## config.mk

```make
export PLATFORM = ihp-sg13g2
export DESIGN_NAME = ahb3lite_master
export DESIGN_NICKNAME = d
export VERILOG_FILES = /design/src/rtl/ahb3lite_pkg.sv /design/src/rtl/ahb3lite_addr_gen.sv /design/src/rtl/ahb3lite_master.sv
export SDC_FILE = /design/constraint.sdc
export NUM_CORES = 1
export LEC_CHECK = 0
export BUFFER_PORTS_ARGS = -buffer_cell sg13g2_buf_4
export CELL_PAD_IN_SITES_DETAIL_PLACEMENT = 1
export CELL_PAD_IN_SITES_GLOBAL_PLACEMENT = 1
export CORE_ASPECT_RATIO = 1.25
export CORE_UTILIZATION = 35
export DETAILED_ROUTE_END_ITERATION = 10
export PLACE_DENSITY = 0.82
export SLEW_MARGIN = 20
export SYNTH_ARGS = -nofsm -noshare
export SYNTH_HDL_FRONTEND = slang
export SYNTH_SLANG_ARGS = --single-unit
```

## constraint.sdc

```tcl
create_clock -name HCLK -period 2.05 [get_ports HCLK]
set_input_delay 0.3075 -clock HCLK [delete_from_list [all_inputs] [get_ports HCLK]]
set_output_delay 0.3075 -clock HCLK [all_outputs]
set_load 0.03 [all_outputs]
```

## src/rtl/ahb3lite_pkg.sv

```systemverilog
// Shared AHB3-Lite encodings, the master FSM state type and the command legality check.
package ahb3lite_pkg;

  localparam logic [1:0] HTRANS_IDLE   = 2'b00;
  localparam logic [1:0] HTRANS_BUSY   = 2'b01;
  localparam logic [1:0] HTRANS_NONSEQ = 2'b10;
  localparam logic [1:0] HTRANS_SEQ    = 2'b11;

  localparam logic [2:0] HBURST_SINGLE = 3'b000;
  localparam logic [2:0] HBURST_INCR4  = 3'b011;

  localparam logic [2:0] HSIZE_BYTE = 3'b000;
  localparam logic [2:0] HSIZE_HALF = 3'b001;
  localparam logic [2:0] HSIZE_WORD = 3'b010;

  localparam logic [3:0] HPROT_DATA = 4'b0011;

  localparam int BEAT_COUNT = 4;

  typedef enum logic [1:0] {
    ST_IDLE,
    ST_ADDR,
    ST_DATA_LAST,
    ST_ERR1
  } state_t;

  // Sizes above a word and addresses not aligned to the transfer size are refused.
  function automatic logic cmd_illegal(input logic [2:0] size, input logic [1:0] lsb);
    return (size > HSIZE_WORD) ||
           ((size == HSIZE_HALF) && lsb[0]) ||
           ((size == HSIZE_WORD) && (lsb != 2'b00));
  endfunction

endpackage

```

## src/rtl/ahb3lite_addr_gen.sv

```systemverilog
// Beat counter and address incrementer for the current command.
module ahb3lite_addr_gen
  import ahb3lite_pkg::*;
#(
  parameter int HADDR_SIZE = 32
) (
  input  logic                  HCLK,
  input  logic                  HRESET,
  input  logic                  load,
  input  logic [HADDR_SIZE-1:0] load_addr,
  input  logic [1:0]            size,
  input  logic                  incr4,
  input  logic                  step,
  output logic [HADDR_SIZE-1:0] addr,
  output logic [1:0]            beat,
  output logic                  last
);

  localparam logic [1:0] LAST_BEAT = 2'(BEAT_COUNT - 1);

  logic [HADDR_SIZE-1:0] incr;

  always_comb begin
    incr      = '0;
    incr[2:0] = 3'b001 << size;
  end

  assign last = !incr4 || (beat == LAST_BEAT);

  always_ff @(posedge HCLK or posedge HRESET) begin
    if (HRESET) begin
      addr <= '0;
      beat <= '0;
    end else if (load) begin
      addr <= load_addr;
      beat <= '0;
    end else if (step) begin
      addr <= addr + incr;
      beat <= beat + 2'd1;
    end
  end

endmodule

```

## src/rtl/ahb3lite_master.sv

```systemverilog
// AHB3-Lite master: turns SINGLE/INCR4 commands into pipelined bus transfers,
// one response per completed beat, one error response per aborted command.
//
// state        | meaning
// ST_IDLE      | ready for a command; reports a rejected command one cycle later
// ST_ADDR      | driving address phase of the current beat (NONSEQ/SEQ/BUSY)
// ST_DATA_LAST | last beat's data phase outstanding, bus address phase idle
// ST_ERR1      | second cycle of an ERROR response, remaining beats abandoned
module ahb3lite_master
  import ahb3lite_pkg::*;
#(
  parameter int HADDR_SIZE = 32,
  parameter int HDATA_SIZE = 32
) (
  input  logic                  HCLK,
  input  logic                  HRESET,
  input  logic                  cmd_valid,
  output logic                  cmd_ready,
  input  logic                  cmd_write,
  input  logic [HADDR_SIZE-1:0] cmd_addr,
  input  logic [2:0]            cmd_size,
  input  logic                  cmd_incr4,
  input  logic                  wd_valid,
  output logic                  wd_ready,
  input  logic [HDATA_SIZE-1:0] wd_data,
  output logic                  rsp_valid,
  output logic [HDATA_SIZE-1:0] rsp_rdata,
  output logic                  rsp_err,
  output logic                  rsp_last,
  output logic [HADDR_SIZE-1:0] HADDR,
  output logic [1:0]            HTRANS,
  output logic                  HWRITE,
  output logic [2:0]            HSIZE,
  output logic [2:0]            HBURST,
  output logic [3:0]            HPROT,
  output logic [HDATA_SIZE-1:0] HWDATA,
  input  logic [HDATA_SIZE-1:0] HRDATA,
  input  logic                  HREADY,
  input  logic                  HRESP
);

  state_t     state, state_nxt;
  logic       run_q;
  logic       rej_q;
  logic       wr_q;
  logic       incr4_q;
  logic [2:0] size_q;
  logic       dp_valid, dp_write, dp_last;
  logic [1:0] beat;
  logic       last;
  logic       cmd_hs, cmd_bad, load, step;
  logic       beat_ok, addr_done, err_now;

  assign cmd_hs    = cmd_valid && cmd_ready;
  assign cmd_bad   = cmd_illegal(cmd_size, cmd_addr[1:0]);
  assign load      = cmd_hs && !cmd_bad;
  assign beat_ok   = !wr_q || wd_valid;
  assign addr_done = (state == ST_ADDR) && beat_ok && HREADY;
  assign step      = addr_done && !last;
  // First ERROR cycle: slave still stalling with HRESP raised.
  assign err_now   = dp_valid && HRESP && !HREADY;

  ahb3lite_addr_gen #(
    .HADDR_SIZE(HADDR_SIZE)
  ) u_addr_gen (
    .HCLK      (HCLK),
    .HRESET    (HRESET),
    .load      (load),
    .load_addr (cmd_addr),
    .size      (size_q[1:0]),
    .incr4     (incr4_q),
    .step      (step),
    .addr      (HADDR),
    .beat      (beat),
    .last      (last)
  );

  always_ff @(posedge HCLK or posedge HRESET) begin
    if (HRESET) state <= ST_IDLE;
    else        state <= state_nxt;
  end

  always_comb begin
    state_nxt = state;
    case (state)
      ST_IDLE:      if (load) state_nxt = ST_ADDR;
      ST_ADDR: begin
        if (err_now)               state_nxt = ST_ERR1;
        else if (addr_done && last) state_nxt = ST_DATA_LAST;
      end
      ST_DATA_LAST: begin
        if (err_now)     state_nxt = ST_ERR1;
        else if (HREADY) state_nxt = ST_IDLE;
      end
      ST_ERR1:      if (HREADY) state_nxt = ST_IDLE;
      default:      state_nxt = ST_IDLE;
    endcase
  end

  always_comb begin
    HTRANS    = HTRANS_IDLE;
    cmd_ready = (state == ST_IDLE) && run_q;
    wd_ready  = (state == ST_ADDR) && wr_q && wd_valid && HREADY;
    rsp_valid = 1'b0;
    rsp_rdata = '0;
    rsp_err   = 1'b0;
    rsp_last  = 1'b0;

    if ((state == ST_ADDR) && !err_now) begin
      if (beat_ok)          HTRANS = (beat == 2'd0) ? HTRANS_NONSEQ : HTRANS_SEQ;
      else if (beat != 2'd0) HTRANS = HTRANS_BUSY;
    end

    if (rej_q) begin
      rsp_valid = 1'b1;
      rsp_err   = 1'b1;
      rsp_last  = 1'b1;
    end else if (state == ST_ERR1) begin
      rsp_valid = HREADY;
      rsp_err   = HREADY;
      rsp_last  = HREADY;
    end else if (dp_valid && HREADY) begin
      rsp_valid = 1'b1;
      rsp_rdata = dp_write ? '0 : HRDATA;
      rsp_last  = dp_last;
    end
  end

  always_ff @(posedge HCLK or posedge HRESET) begin
    if (HRESET) begin
      run_q    <= 1'b0;
      rej_q    <= 1'b0;
      wr_q     <= 1'b0;
      incr4_q  <= 1'b0;
      size_q   <= '0;
      dp_valid <= 1'b0;
      dp_write <= 1'b0;
      dp_last  <= 1'b0;
      HWDATA   <= '0;
    end else begin
      run_q <= 1'b1;
      rej_q <= cmd_hs && cmd_bad;
      if (load) begin
        wr_q    <= cmd_write;
        size_q  <= cmd_size;
        incr4_q <= cmd_incr4;
      end
      if (HREADY) begin
        dp_valid <= addr_done;
        if (addr_done) begin
          dp_write <= wr_q;
          dp_last  <= last;
        end
      end
      // Captured only when a write address phase completes, held otherwise.
      if (wd_ready) HWDATA <= wd_data;
    end
  end

  assign HWRITE = wr_q;
  assign HSIZE  = size_q;
  assign HBURST = incr4_q ? HBURST_INCR4 : HBURST_SINGLE;
  assign HPROT  = HPROT_DATA;

endmodule

```

==> results of run 1 <==
==> logic make-up after synthesis <==
group	Yosys count
buffers and inverters	63
multiplexers	40
other	2
AO/OA/AOI/OAI	79
flip-flops	78
AND/OR/NAND/NOR	204
XOR/XNOR	4
==> worst max-delay path, delay by kind of cell (launching register included) <==
| family | cells | cell delay, ns |
|---|---|---|
| compound gates | 1 | 0.17 |
| buf+inv | 4 | 0.59 |
| flops | 1 | 0.20 |
| simple gates | 1 | 0.13 |
==> power by group <==
| group | internal (uW) | switching (uW) |
|---|---|---|
| sequential | 2980 | 405 |
| clock | 1170 | 496 |
| combinational | 1230 | 1470 |
==> layer usage <==
| metal | wire length (um) | share of wire [%] | GRT usage, % |
|---|---|---|---|
| Metal4 | 197 | 0.82 | 0 |
| Metal5 | 7 | 0.029 | 0 |
| Metal2 | 12810 | 53 | 23.63 |
| Metal3 | 10970 | 46 | 15.12 |
==> metrics by stage <==
stage | cells | area [um2] | setup WS [ns] | hold WS, ns | power (uW)
2_1_floorplan | 474 | 7840 | 0.1801 | 0.2714 | 4794
3_3_place_gp | 698 | 10970 | 0.3973 | 0.2691 | 6014
3_5_place_dp | 698 | 10970 | 0.3444 | 0.2743 | 6100
4_1_cts | 717 | 11730 | 0.3319 | 0.1550 | 7807
5_1_grt | 717 | 11730 | 0.2162 | 0.1663 | 8075
6_report | 717 | 11730 | 0.3610 | 0.1739 | 7753
==> worst max path at each step <==
stage | start | endpoint | slack (ns) | depth (start not counted)
after global routing | state[1] | u_addr_gen.addr[22] | 0.22 | 7
final | state[1] | rsp_rdata[15] | 0.36 | 6
after detailed placement | HREADY | u_addr_gen.addr[31] | 0.34 | 6
after floorplan | HRESET | HSIZE[0] | 0.18 | 1
after CTS | state[1] | rsp_rdata[15] | 0.33 | 6
after global placement | HREADY | u_addr_gen.addr[31] | 0.40 | 6
==> cells in the final DEF (no fill, tap or decap), types with 3 or more instances in the layout <==
cell and n:
sg13g2_nand4_1 23, sg13g2_tielo 3, sg13g2_and2_1 48, sg13g2_mux2_1 40, sg13g2_nand3b_1 5, sg13g2_buf_16 16, sg13g2_a21o_1 9, sg13g2_dfrbpq_1 78
sg13g2_nor3_1 12, sg13g2_nor4_1 7, sg13g2_a22oi_1 16, sg13g2_a21oi_1 18, sg13g2_buf_4 215, sg13g2_buf_2 4, sg13g2_xnor2_1 3, sg13g2_buf_1 46
sg13g2_nor2b_1 4, sg13g2_or4_1 7, sg13g2_nand2_1 34, sg13g2_inv_1 23, sg13g2_or3_1 3, sg13g2_nor2_1 19, sg13g2_tiehi 3, sg13g2_nand2b_1 8
sg13g2_o21ai_1 35, sg13g2_and4_1 3, sg13g2_nand3_1 25
==> sequential cells by signal, indices dropped and copies added (netlist names), 2 cells and up <==
signal,count
u_addr_gen.addr,32
HSIZE,3
HWDATA,32
state,2
u_addr_gen.beat,2
==> final cells by class <==
cell class,count,area [um2]
Clock buffer,17,749.3
Inverter,21,114.3
Fill cell,1426,9878
Timing Repair Buffer,266,3514
Multi-Input combinational cell,327,3480
Tie cell,6,43.55
Clock inverter,2,10.89
Sequential cell,78,3821
==> impl_metrics.prom, run 1 <==
# TYPE chip_impl_metric gauge
chip_impl_metric{name="post_drt_wl_per_cell",unit="um"} 33.45
chip_impl_metric{name="vdd_drop_max",unit="V"} 0.006985
chip_impl_info{name="post-synth-top-count-cell",value="sg13g2_dfrbpq_1"} 1
chip_impl_metric{name="antenna_violations_before_repair",unit=""} 0
chip_impl_metric{name="ant_nets",unit=""} 0
chip_impl_metric{name="synth_largest_type_area_fraction",unit="%"} 48.92
chip_impl_metric{name="clk-insertion-delay-late",unit="ns"} 0.29
chip_impl_metric{name="floorplan.die.height",unit="um"} 202.0
chip_impl_metric{name="effective_utilization_at_floorplan",unit="%"} 36.14
chip_impl_metric{name="timing_hold_violations_final",unit=""} 0
chip_impl_metric{name="finish.utilization",unit="%"} 54.29
chip_impl_metric{name="final.setup_skew",unit="ns"} 0.004001
chip_impl_metric{name="reg2reg_setup_slack",unit="ns"} 0.39
chip_impl_metric{name="period_needed",unit="ns"} 1.689
chip_impl_info{name="timing.critical_path.from_type",value="flip-flop"} 1
chip_impl_metric{name="synthSimpleGateAreaFrac",unit="%"} 24.49
chip_impl_info{name="rr_startpoint",value="state[1]"} 1
chip_impl_metric{name="first_pass_iters",unit=""} 4
chip_impl_metric{name="number_of_top_level_pins",unit=""} 221
chip_impl_info{name="crit_chain",value="buf_1 > a21oi_1 > buf_1 > buf_1 > and2_1 > buf_4"} 1
chip_impl_metric{name="path_clk_slew",unit="ns"} 0.03
chip_impl_metric{name="nNetsFinal",unit=""} 824
chip_impl_metric{name="port_buffers",unit=""} 215
chip_impl_metric{name="worstPathMaxFanout",unit=""} 8
chip_impl_info{name="synth_area_leaders",value="sg13g2_dfrbpq_1, sg13g2_mux2_1, sg13g2_and2_1"} 1
chip_impl_metric{name="syn-cell-area",unit="um2"} 7811
chip_impl_metric{name="max_slew.worst_pin.slew",unit="ns"} 0.4096
chip_impl_metric{name="required",unit="ns"} 1.74
chip_impl_metric{name="routed_via_density",unit=""} 5.983
chip_impl_info{name="worst_setup_path_end_kind",value="output port"} 1
chip_impl_metric{name="design.core.area",unit="um2"} 21610
chip_impl_metric{name="taps",unit=""} 0
chip_impl_metric{name="worst_relative_slew_slack",unit="%"} 83.66
chip_impl_metric{name="clock_sinks",unit=""} 78
chip_impl_info{name="outcome",value="finished with violations"} 1
chip_impl_info{name="dominantRegCellSynth",value="sg13g2_dfrbpq_1"} 1
chip_impl_metric{name="layout-drive-gt1-share",unit="%"} 33.47
chip_impl_metric{name="final-max-slew-violation-count",unit=""} 0
chip_impl_info{name="hp-class",value="in2reg"} 1
chip_impl_metric{name="ys_warn_count",unit=""} 1
chip_impl_metric{name="final_gp_congestion",unit=""} 0.5417
chip_impl_info{name="rsz0062_at_grt",value="false"} 1
chip_impl_info{name="worst_hold_path.endpoint",value="rej_q"} 1
chip_impl_metric{name="core.rowCount",unit=""} 43
chip_impl_info{name="post_synth_most_frequent_cells",value="sg13g2_dfrbpq_1, sg13g2_and2_1, sg13g2_mux2_1"} 1
chip_impl_metric{name="synth_cell_type_count",unit=""} 34
chip_impl_metric{name="drt_iter0_drc",unit=""} 273
chip_impl_metric{name="ctsHtreeMaxLevel",unit=""} 4
chip_impl_metric{name="power_density",unit="nW/um2"} 660.7
chip_impl_metric{name="complex_gate_fraction_of_the_synthesized_area",unit="%"} 10.03
chip_impl_metric{name="grt_first_pass_wirelength",unit="um"} 36120
chip_impl_metric{name="grt_start_max_net_pins",unit=""} 17
chip_impl_metric{name="vias",unit=""} 4290
chip_impl_metric{name="synth.area.mux_share",unit="%"} 9.292
chip_impl_info{name="violations_in_the_final_reports",value="fanout limit"} 1
chip_impl_metric{name="clock_tree.buffer_depth",unit=""} 2
chip_impl_metric{name="grt.overflow.total",unit=""} 0
chip_impl_metric{name="post_cts_setup_buffers",unit=""} 0
chip_impl_metric{name="critical_path_arrival",unit="ns"} 1.38
chip_impl_metric{name="drc_errors",unit=""} 0
chip_impl_metric{name="hold_buffers",unit=""} 0
chip_impl_info{name="crit_top_cell",value="sg13g2_buf_1"} 1
chip_impl_metric{name="slowest_delay",unit="ns"} 0.20
chip_impl_metric{name="reg2regPathDepth",unit=""} 7
chip_impl_metric{name="numCtsBuffers",unit=""} 17
chip_impl_metric{name="die_width",unit="um"} 168.6
chip_impl_metric{name="post_synth.cell_area_avg",unit="um2"} 16.62
chip_impl_metric{name="totalNegativeSetupSlack",unit="ns"} 0
chip_impl_info{name="timing_worst_setup_path_type",value="reg2out"} 1
chip_impl_info{name="hp-start",value="cmd_valid"} 1
chip_impl_info{name="synth_comb_area_leader",value="simple AND/OR/NAND/NOR gates"} 1
chip_impl_metric{name="synth.yosys.seq_area_share",unit="%"} 48.92
chip_impl_info{name="synth_top_area_cell",value="sg13g2_dfrbpq_1"} 1
chip_impl_metric{name="area_growth",unit="%"} 50.22
chip_impl_metric{name="number_of_diodes",unit=""} 0
chip_impl_metric{name="maxCapViolCount",unit=""} 0
chip_impl_metric{name="synthesis.instances",unit=""} 470
chip_impl_metric{name="fanout_violations",unit=""} 1
chip_impl_metric{name="postCtsResizedCells",unit=""} 0
chip_impl_metric{name="fmaxAchievable",unit="MHz"} 592.1
chip_impl_metric{name="detailed_place_hpwl",unit="um"} 19960
chip_impl_info{name="critical_path.reg2reg.endpoint",value="u_addr_gen.addr[22]"} 1
chip_impl_metric{name="vias_in_the_first_global_route",unit=""} 4636
chip_impl_metric{name="route.final.wire_length",unit="um"} 23980
chip_impl_metric{name="globalRouteTotalUtil",unit="%"} 9.480
chip_impl_metric{name="synth-xor-area-share",unit="%"} 0.7434
chip_impl_metric{name="die_outline_area",unit="um2"} 34060
chip_impl_metric{name="setup_viol",unit=""} 0
chip_impl_info{name="critical_path.slowest_cell",value="sg13g2_dfrbpq_1"} 1
chip_impl_metric{name="worst_hold_path.num_cells",unit=""} 3
chip_impl_info{name="ctsRootBufferMaster",value="sg13g2_buf_8"} 1
chip_impl_metric{name="power_leakage",unit="uW"} 0.6511
chip_impl_metric{name="ys_ff_latch",unit=""} 78
chip_impl_metric{name="layout_worst_path_cycle_share",unit="%"} 82.39
chip_impl_info{name="cts_tree",value="done"} 1
Power figures use the tool's default switching activity.
==> run 2, diff against run 1 <==
- ABC_AREA: not set -> 1
- CORE_UTILIZATION: 35 -> 32
- PLACE_DENSITY: 0.82 -> 0.81
- clock period: 2.05 -> 1.5 ns (I/O delays scaled with it)
==> impl_metrics.prom, run 2 <==
# TYPE chip_impl_metric gauge
chip_impl_info{name="outcome",value="finished with violations"} 1
chip_impl_info{name="violations_in_the_final_reports",value="fanout limit, setup timing"} 1
chip_impl_metric{name="required",unit="ns"} 1.66
chip_impl_metric{name="synth_largest_type_area_fraction",unit="%"} 51.68
chip_impl_metric{name="layout-drive-gt1-share",unit="%"} 40.25
chip_impl_info{name="crit_top_cell",value="sg13g2_nand4_1"} 1
chip_impl_metric{name="ant_nets",unit=""} 0
chip_impl_metric{name="metal2_length",unit="um"} 13450
chip_impl_metric{name="layout_worst_path_cycle_share",unit="%"} 167.9
chip_impl_metric{name="setup_viol",unit=""} 21
chip_impl_info{name="worst_setup_path_end_kind",value="flip-flop"} 1
chip_impl_metric{name="numCtsBuffers",unit=""} 17
chip_impl_info{name="synth_area_leaders",value="sg13g2_dfrbpq_1, sg13g2_mux2_1, sg13g2_nand2_1"} 1
chip_impl_metric{name="worst_hold_path.num_cells",unit=""} 3
chip_impl_metric{name="power_switching_share",unit="%"} 31.36
chip_impl_metric{name="timing_hold_violations_final",unit=""} 0
chip_impl_metric{name="first_pass_iters",unit=""} 4
chip_impl_info{name="cts_tree",value="done"} 1
chip_impl_metric{name="power.switching",unit="uW"} 3565
chip_impl_metric{name="vias_in_the_first_global_route",unit=""} 4538
chip_impl_metric{name="complex_gate_fraction_of_the_synthesized_area",unit="%"} 6.767
chip_impl_metric{name="clock_tree.buffer_depth",unit=""} 2
chip_impl_metric{name="vias",unit=""} 4303
chip_impl_info{name="timing_worst_setup_path_type",value="reg2reg"} 1
chip_impl_metric{name="metal4_wirelength",unit="um"} 291
chip_impl_metric{name="clock_power_share",unit="%"} 21.4
chip_impl_info{name="synth_top_area_cell",value="sg13g2_dfrbpq_1"} 1
chip_impl_metric{name="ys_ff_latch",unit=""} 78
chip_impl_metric{name="post_synth.cell_area_avg",unit="um2"} 15.70
chip_impl_metric{name="route.final.wire_length",unit="um"} 24300
chip_impl_metric{name="layout.cell_area.non_filler",unit="um2"} 12340
chip_impl_metric{name="clock_sinks",unit=""} 78
chip_impl_metric{name="port_buffers",unit=""} 215
chip_impl_metric{name="grt_start_max_net_pins",unit=""} 17
chip_impl_metric{name="worst_relative_slew_slack",unit="%"} 90.50
chip_impl_metric{name="synth_cell_type_count",unit=""} 28
chip_impl_metric{name="maxCapViolCount",unit=""} 0
chip_impl_metric{name="post_drt_wl_per_cell",unit="um"} 30.18
chip_impl_metric{name="ctsHtreeMaxLevel",unit=""} 4
chip_impl_metric{name="syn-cell-area",unit="um2"} 7394
chip_impl_info{name="critical_path.reg2reg.endpoint",value="u_addr_gen.addr[28]"} 1
chip_impl_info{name="hp-start",value="cmd_addr[3]"} 1
chip_impl_metric{name="seqPwrFrac",unit="%"} 40.8
chip_impl_info{name="worst_hold_path.endpoint",value="u_addr_gen.addr[3]"} 1
chip_impl_metric{name="worstPathMaxFanout",unit=""} 3
chip_impl_info{name="crit_chain",value="inv_2 > o21ai_1 > nand2_2 > nand2_2 > nand4_1 > nor3_2 > nand4_1 > nor3_2 > nand4_1 > nor3_2 > nand4_1 > nor3_2 > nand4_1 > buf_2 > nor2_2 > nand2_2 > xnor2_1 > o21ai_1"} 1
chip_impl_metric{name="number_of_diodes",unit=""} 0
chip_impl_metric{name="finalWorstSetupSlack",unit="ns"} -1.018
chip_impl_metric{name="metal3RoutedLength",unit="um"} 10560
chip_impl_metric{name="ys_warn_count",unit=""} 1
chip_impl_metric{name="die_width",unit="um"} 171.0
chip_impl_metric{name="clk-insertion-delay-late",unit="ns"} 0.29
chip_impl_metric{name="nNetsFinal",unit=""} 899
chip_impl_metric{name="number_of_top_level_pins",unit=""} 221
chip_impl_info{name="post-synth-top-count-cell",value="sg13g2_dfrbpq_1"} 1
chip_impl_info{name="post_synth_most_frequent_cells",value="sg13g2_dfrbpq_1, sg13g2_inv_1, sg13g2_nand2_1"} 1
chip_impl_metric{name="hold_buffers",unit=""} 0
chip_impl_metric{name="drc_errors",unit=""} 0
chip_impl_metric{name="power_density",unit="nW/um2"} 921.4
chip_impl_metric{name="synth.yosys.seq_area_share",unit="%"} 51.68
chip_impl_metric{name="synthesis.instances",unit=""} 471
chip_impl_info{name="hp-class",value="in2reg"} 1
chip_impl_metric{name="slowest_delay",unit="ns"} 0.20
chip_impl_metric{name="taps",unit=""} 0
chip_impl_metric{name="grt.overflow.total",unit=""} 0
chip_impl_metric{name="synth-xor-area-share",unit="%"} 1.571
chip_impl_metric{name="final_gp_congestion",unit=""} 0.5375
chip_impl_metric{name="area_growth",unit="%"} 66.92
chip_impl_metric{name="reg2regPathDepth",unit=""} 18
chip_impl_metric{name="antenna_violations_before_repair",unit=""} 0
chip_impl_metric{name="power_leakage",unit="uW"} 0.6650
chip_impl_info{name="critical_path.slowest_cell",value="sg13g2_dfrbpq_2"} 1
chip_impl_metric{name="worst-path-buf-inv",unit=""} 2
chip_impl_info{name="rr_startpoint",value="HSIZE[1]"} 1
chip_impl_metric{name="path_clk_slew",unit="ns"} 0.03
chip_impl_info{name="critPathTopFamily",value="simple AND/OR/NAND/NOR gates"} 1
chip_impl_metric{name="synthSimpleGateAreaFrac",unit="%"} 22.31
chip_impl_metric{name="detailed_place_hpwl",unit="um"} 19500
chip_impl_metric{name="final.setup_skew",unit="ns"} 0.005718
chip_impl_info{name="maxUsedRoutingLayer",value="Metal4"} 1
chip_impl_metric{name="effective_utilization_at_floorplan",unit="%"} 32.84
chip_impl_metric{name="routed_via_density",unit=""} 5.345
chip_impl_metric{name="combinationalPowerShare",unit="%"} 37.8
chip_impl_info{name="timing.critical_path.from_type",value="flip-flop"} 1
chip_impl_metric{name="fmaxAchievable",unit="MHz"} 397.1
chip_impl_metric{name="drt_iter0_drc",unit=""} 194
chip_impl_metric{name="floorplan.die.height",unit="um"} 204.9
chip_impl_metric{name="globalRouteTotalUtil",unit="%"} 9.074
chip_impl_info{name="dominantRegCellSynth",value="sg13g2_dfrbpq_1"} 1
chip_impl_metric{name="cell_internal_pwr",unit="uW"} 7805
chip_impl_metric{name="fanout_violations",unit=""} 1
chip_impl_metric{name="core.rowCount",unit=""} 44
chip_impl_metric{name="period_needed",unit="ns"} 2.518
chip_impl_metric{name="cell_area_reported_after_detailed_placement",unit="um2"} 11040
chip_impl_metric{name="vdd_drop_max",unit="V"} 0.009599
chip_impl_metric{name="critical_path_arrival",unit="ns"} 2.68
chip_impl_info{name="top_library_cells_by_usage_in_the_layout_fill_and_taps_aside",value="sg13g2_buf_4, sg13g2_buf_1, sg13g2_dfrbpq_1, sg13g2_inv_1, sg13g2_nand2_1"} 1
chip_impl_metric{name="design.core.area",unit="um2"} 22510
chip_impl_info{name="ctsRootBufferMaster",value="sg13g2_buf_8"} 1
chip_impl_metric{name="finish.utilization",unit="%"} 54.82
chip_impl_metric{name="final-max-slew-violation-count",unit=""} 0
chip_impl_info{name="synth_comb_area_leader",value="simple AND/OR/NAND/NOR gates"} 1
chip_impl_metric{name="max_slew.worst_pin.slew",unit="ns"} 0.2382
chip_impl_metric{name="die_outline_area",unit="um2"} 35040
chip_impl_metric{name="reg2reg_setup_slack",unit="ns"} -1.02
chip_impl_metric{name="grt_first_pass_wirelength",unit="um"} 35450
chip_impl_metric{name="synth.area.mux_share",unit="%"} 8.344
chip_impl_info{name="rsz0062_at_grt",value="true"} 1
chip_impl_info{name="layout.cells.most_common",value="sg13g2_buf_4"} 1
==> run 2: through the flow <==
step	TNS [ns]	std cells	total power (uW)	setup WS (ns)	hold slack [ns]
6_report	-12.73	805	11370	-1.018	0.1236
5_1_grt	-17.29	805	11880	-1.248	0.09262
4_1_cts	-13.50	809	11300	-0.9482	0.1075
3_5_place_dp	-11.38	757	8765	-0.9738	0.2753
3_3_place_gp	-8.245	757	8613	-0.7842	0.2775
2_1_floorplan	-10.76	475	6675	-1.057	0.2803
==> run 2: worst reg2reg max path, delay by kind of cell, from the launching register on <==
family | cells | stage delay (ns)
AOI/OAI and AO/OA | 2 | 0.23
xor gates and xnor gates | 1 | 0.11
and+or+nand+nor | 13 | 1.67
DFF | 1 | 0.20
buffers and inverters | 2 | 0.18
==> run 2: cell families after synthesis <==
logic type / after synthesis
AND/OR/NAND/NOR: 191
multiplexers: 34
other: 2
flip-flops: 78
XOR/XNOR: 8
AO/OA/AOI/OAI: 51
buffers and inverters: 107
==> run 2: power by group through the flow <==
stage	registers, uW	clock network (uW)	logic, uW
detailed placement	4630	0	4140
global placement	4590	0	4030
CTS	4620	2470	4210
finish	4630	2430	4300
floorplan	5330	0	1340
global route	4720	2560	4600
==> run 2: worst max-delay path by stage <==
stage | start | slack [ns] | endpoint | depth (start not counted)
2_1_floorplan | HSIZE[1] | -1.06 | u_addr_gen.addr[31] | 19
3_3_place_gp | HSIZE[1] | -0.78 | u_addr_gen.addr[28] | 18
3_5_place_dp | HSIZE[1] | -0.97 | u_addr_gen.addr[28] | 18
4_1_cts | HSIZE[1] | -0.95 | u_addr_gen.addr[31] | 19
5_1_grt | HSIZE[1] | -1.25 | u_addr_gen.addr[28] | 18
6_report | HSIZE[1] | -1.02 | u_addr_gen.addr[28] | 18
==> run 2: what timing repair did <==
item | in CTS | in global routing
setup endpoints to repair | 49 | 55
resized for setup | 14 | 51
setup buffers | 23 | 11
pin swaps | 3 | 6
endpoints found under the hold margin | 0 | 0
==> run 2: metal layers <==
metal / vias up / GRT usage [%]
Metal3: 46 / 13.69
Metal2: 2014 / 23.56
Metal1: 2243 / -
Metal5: - / 0
Metal4: 0 / 0
==> run 2: cell type report <==
| type | instances | area [um2] |
|---|---|---|
| repair buffers | 327 | 4057 |
| multi-input cells | 284 | 3117 |
| inverters | 78 | 439.1 |
| tie cells | 6 | 43.55 |
| flip-flops and latches | 78 | 3830 |
| clock buffers | 30 | 843.7 |
| fillers | 1526 | 10170 |
| clock inverters | 2 | 10.89 |
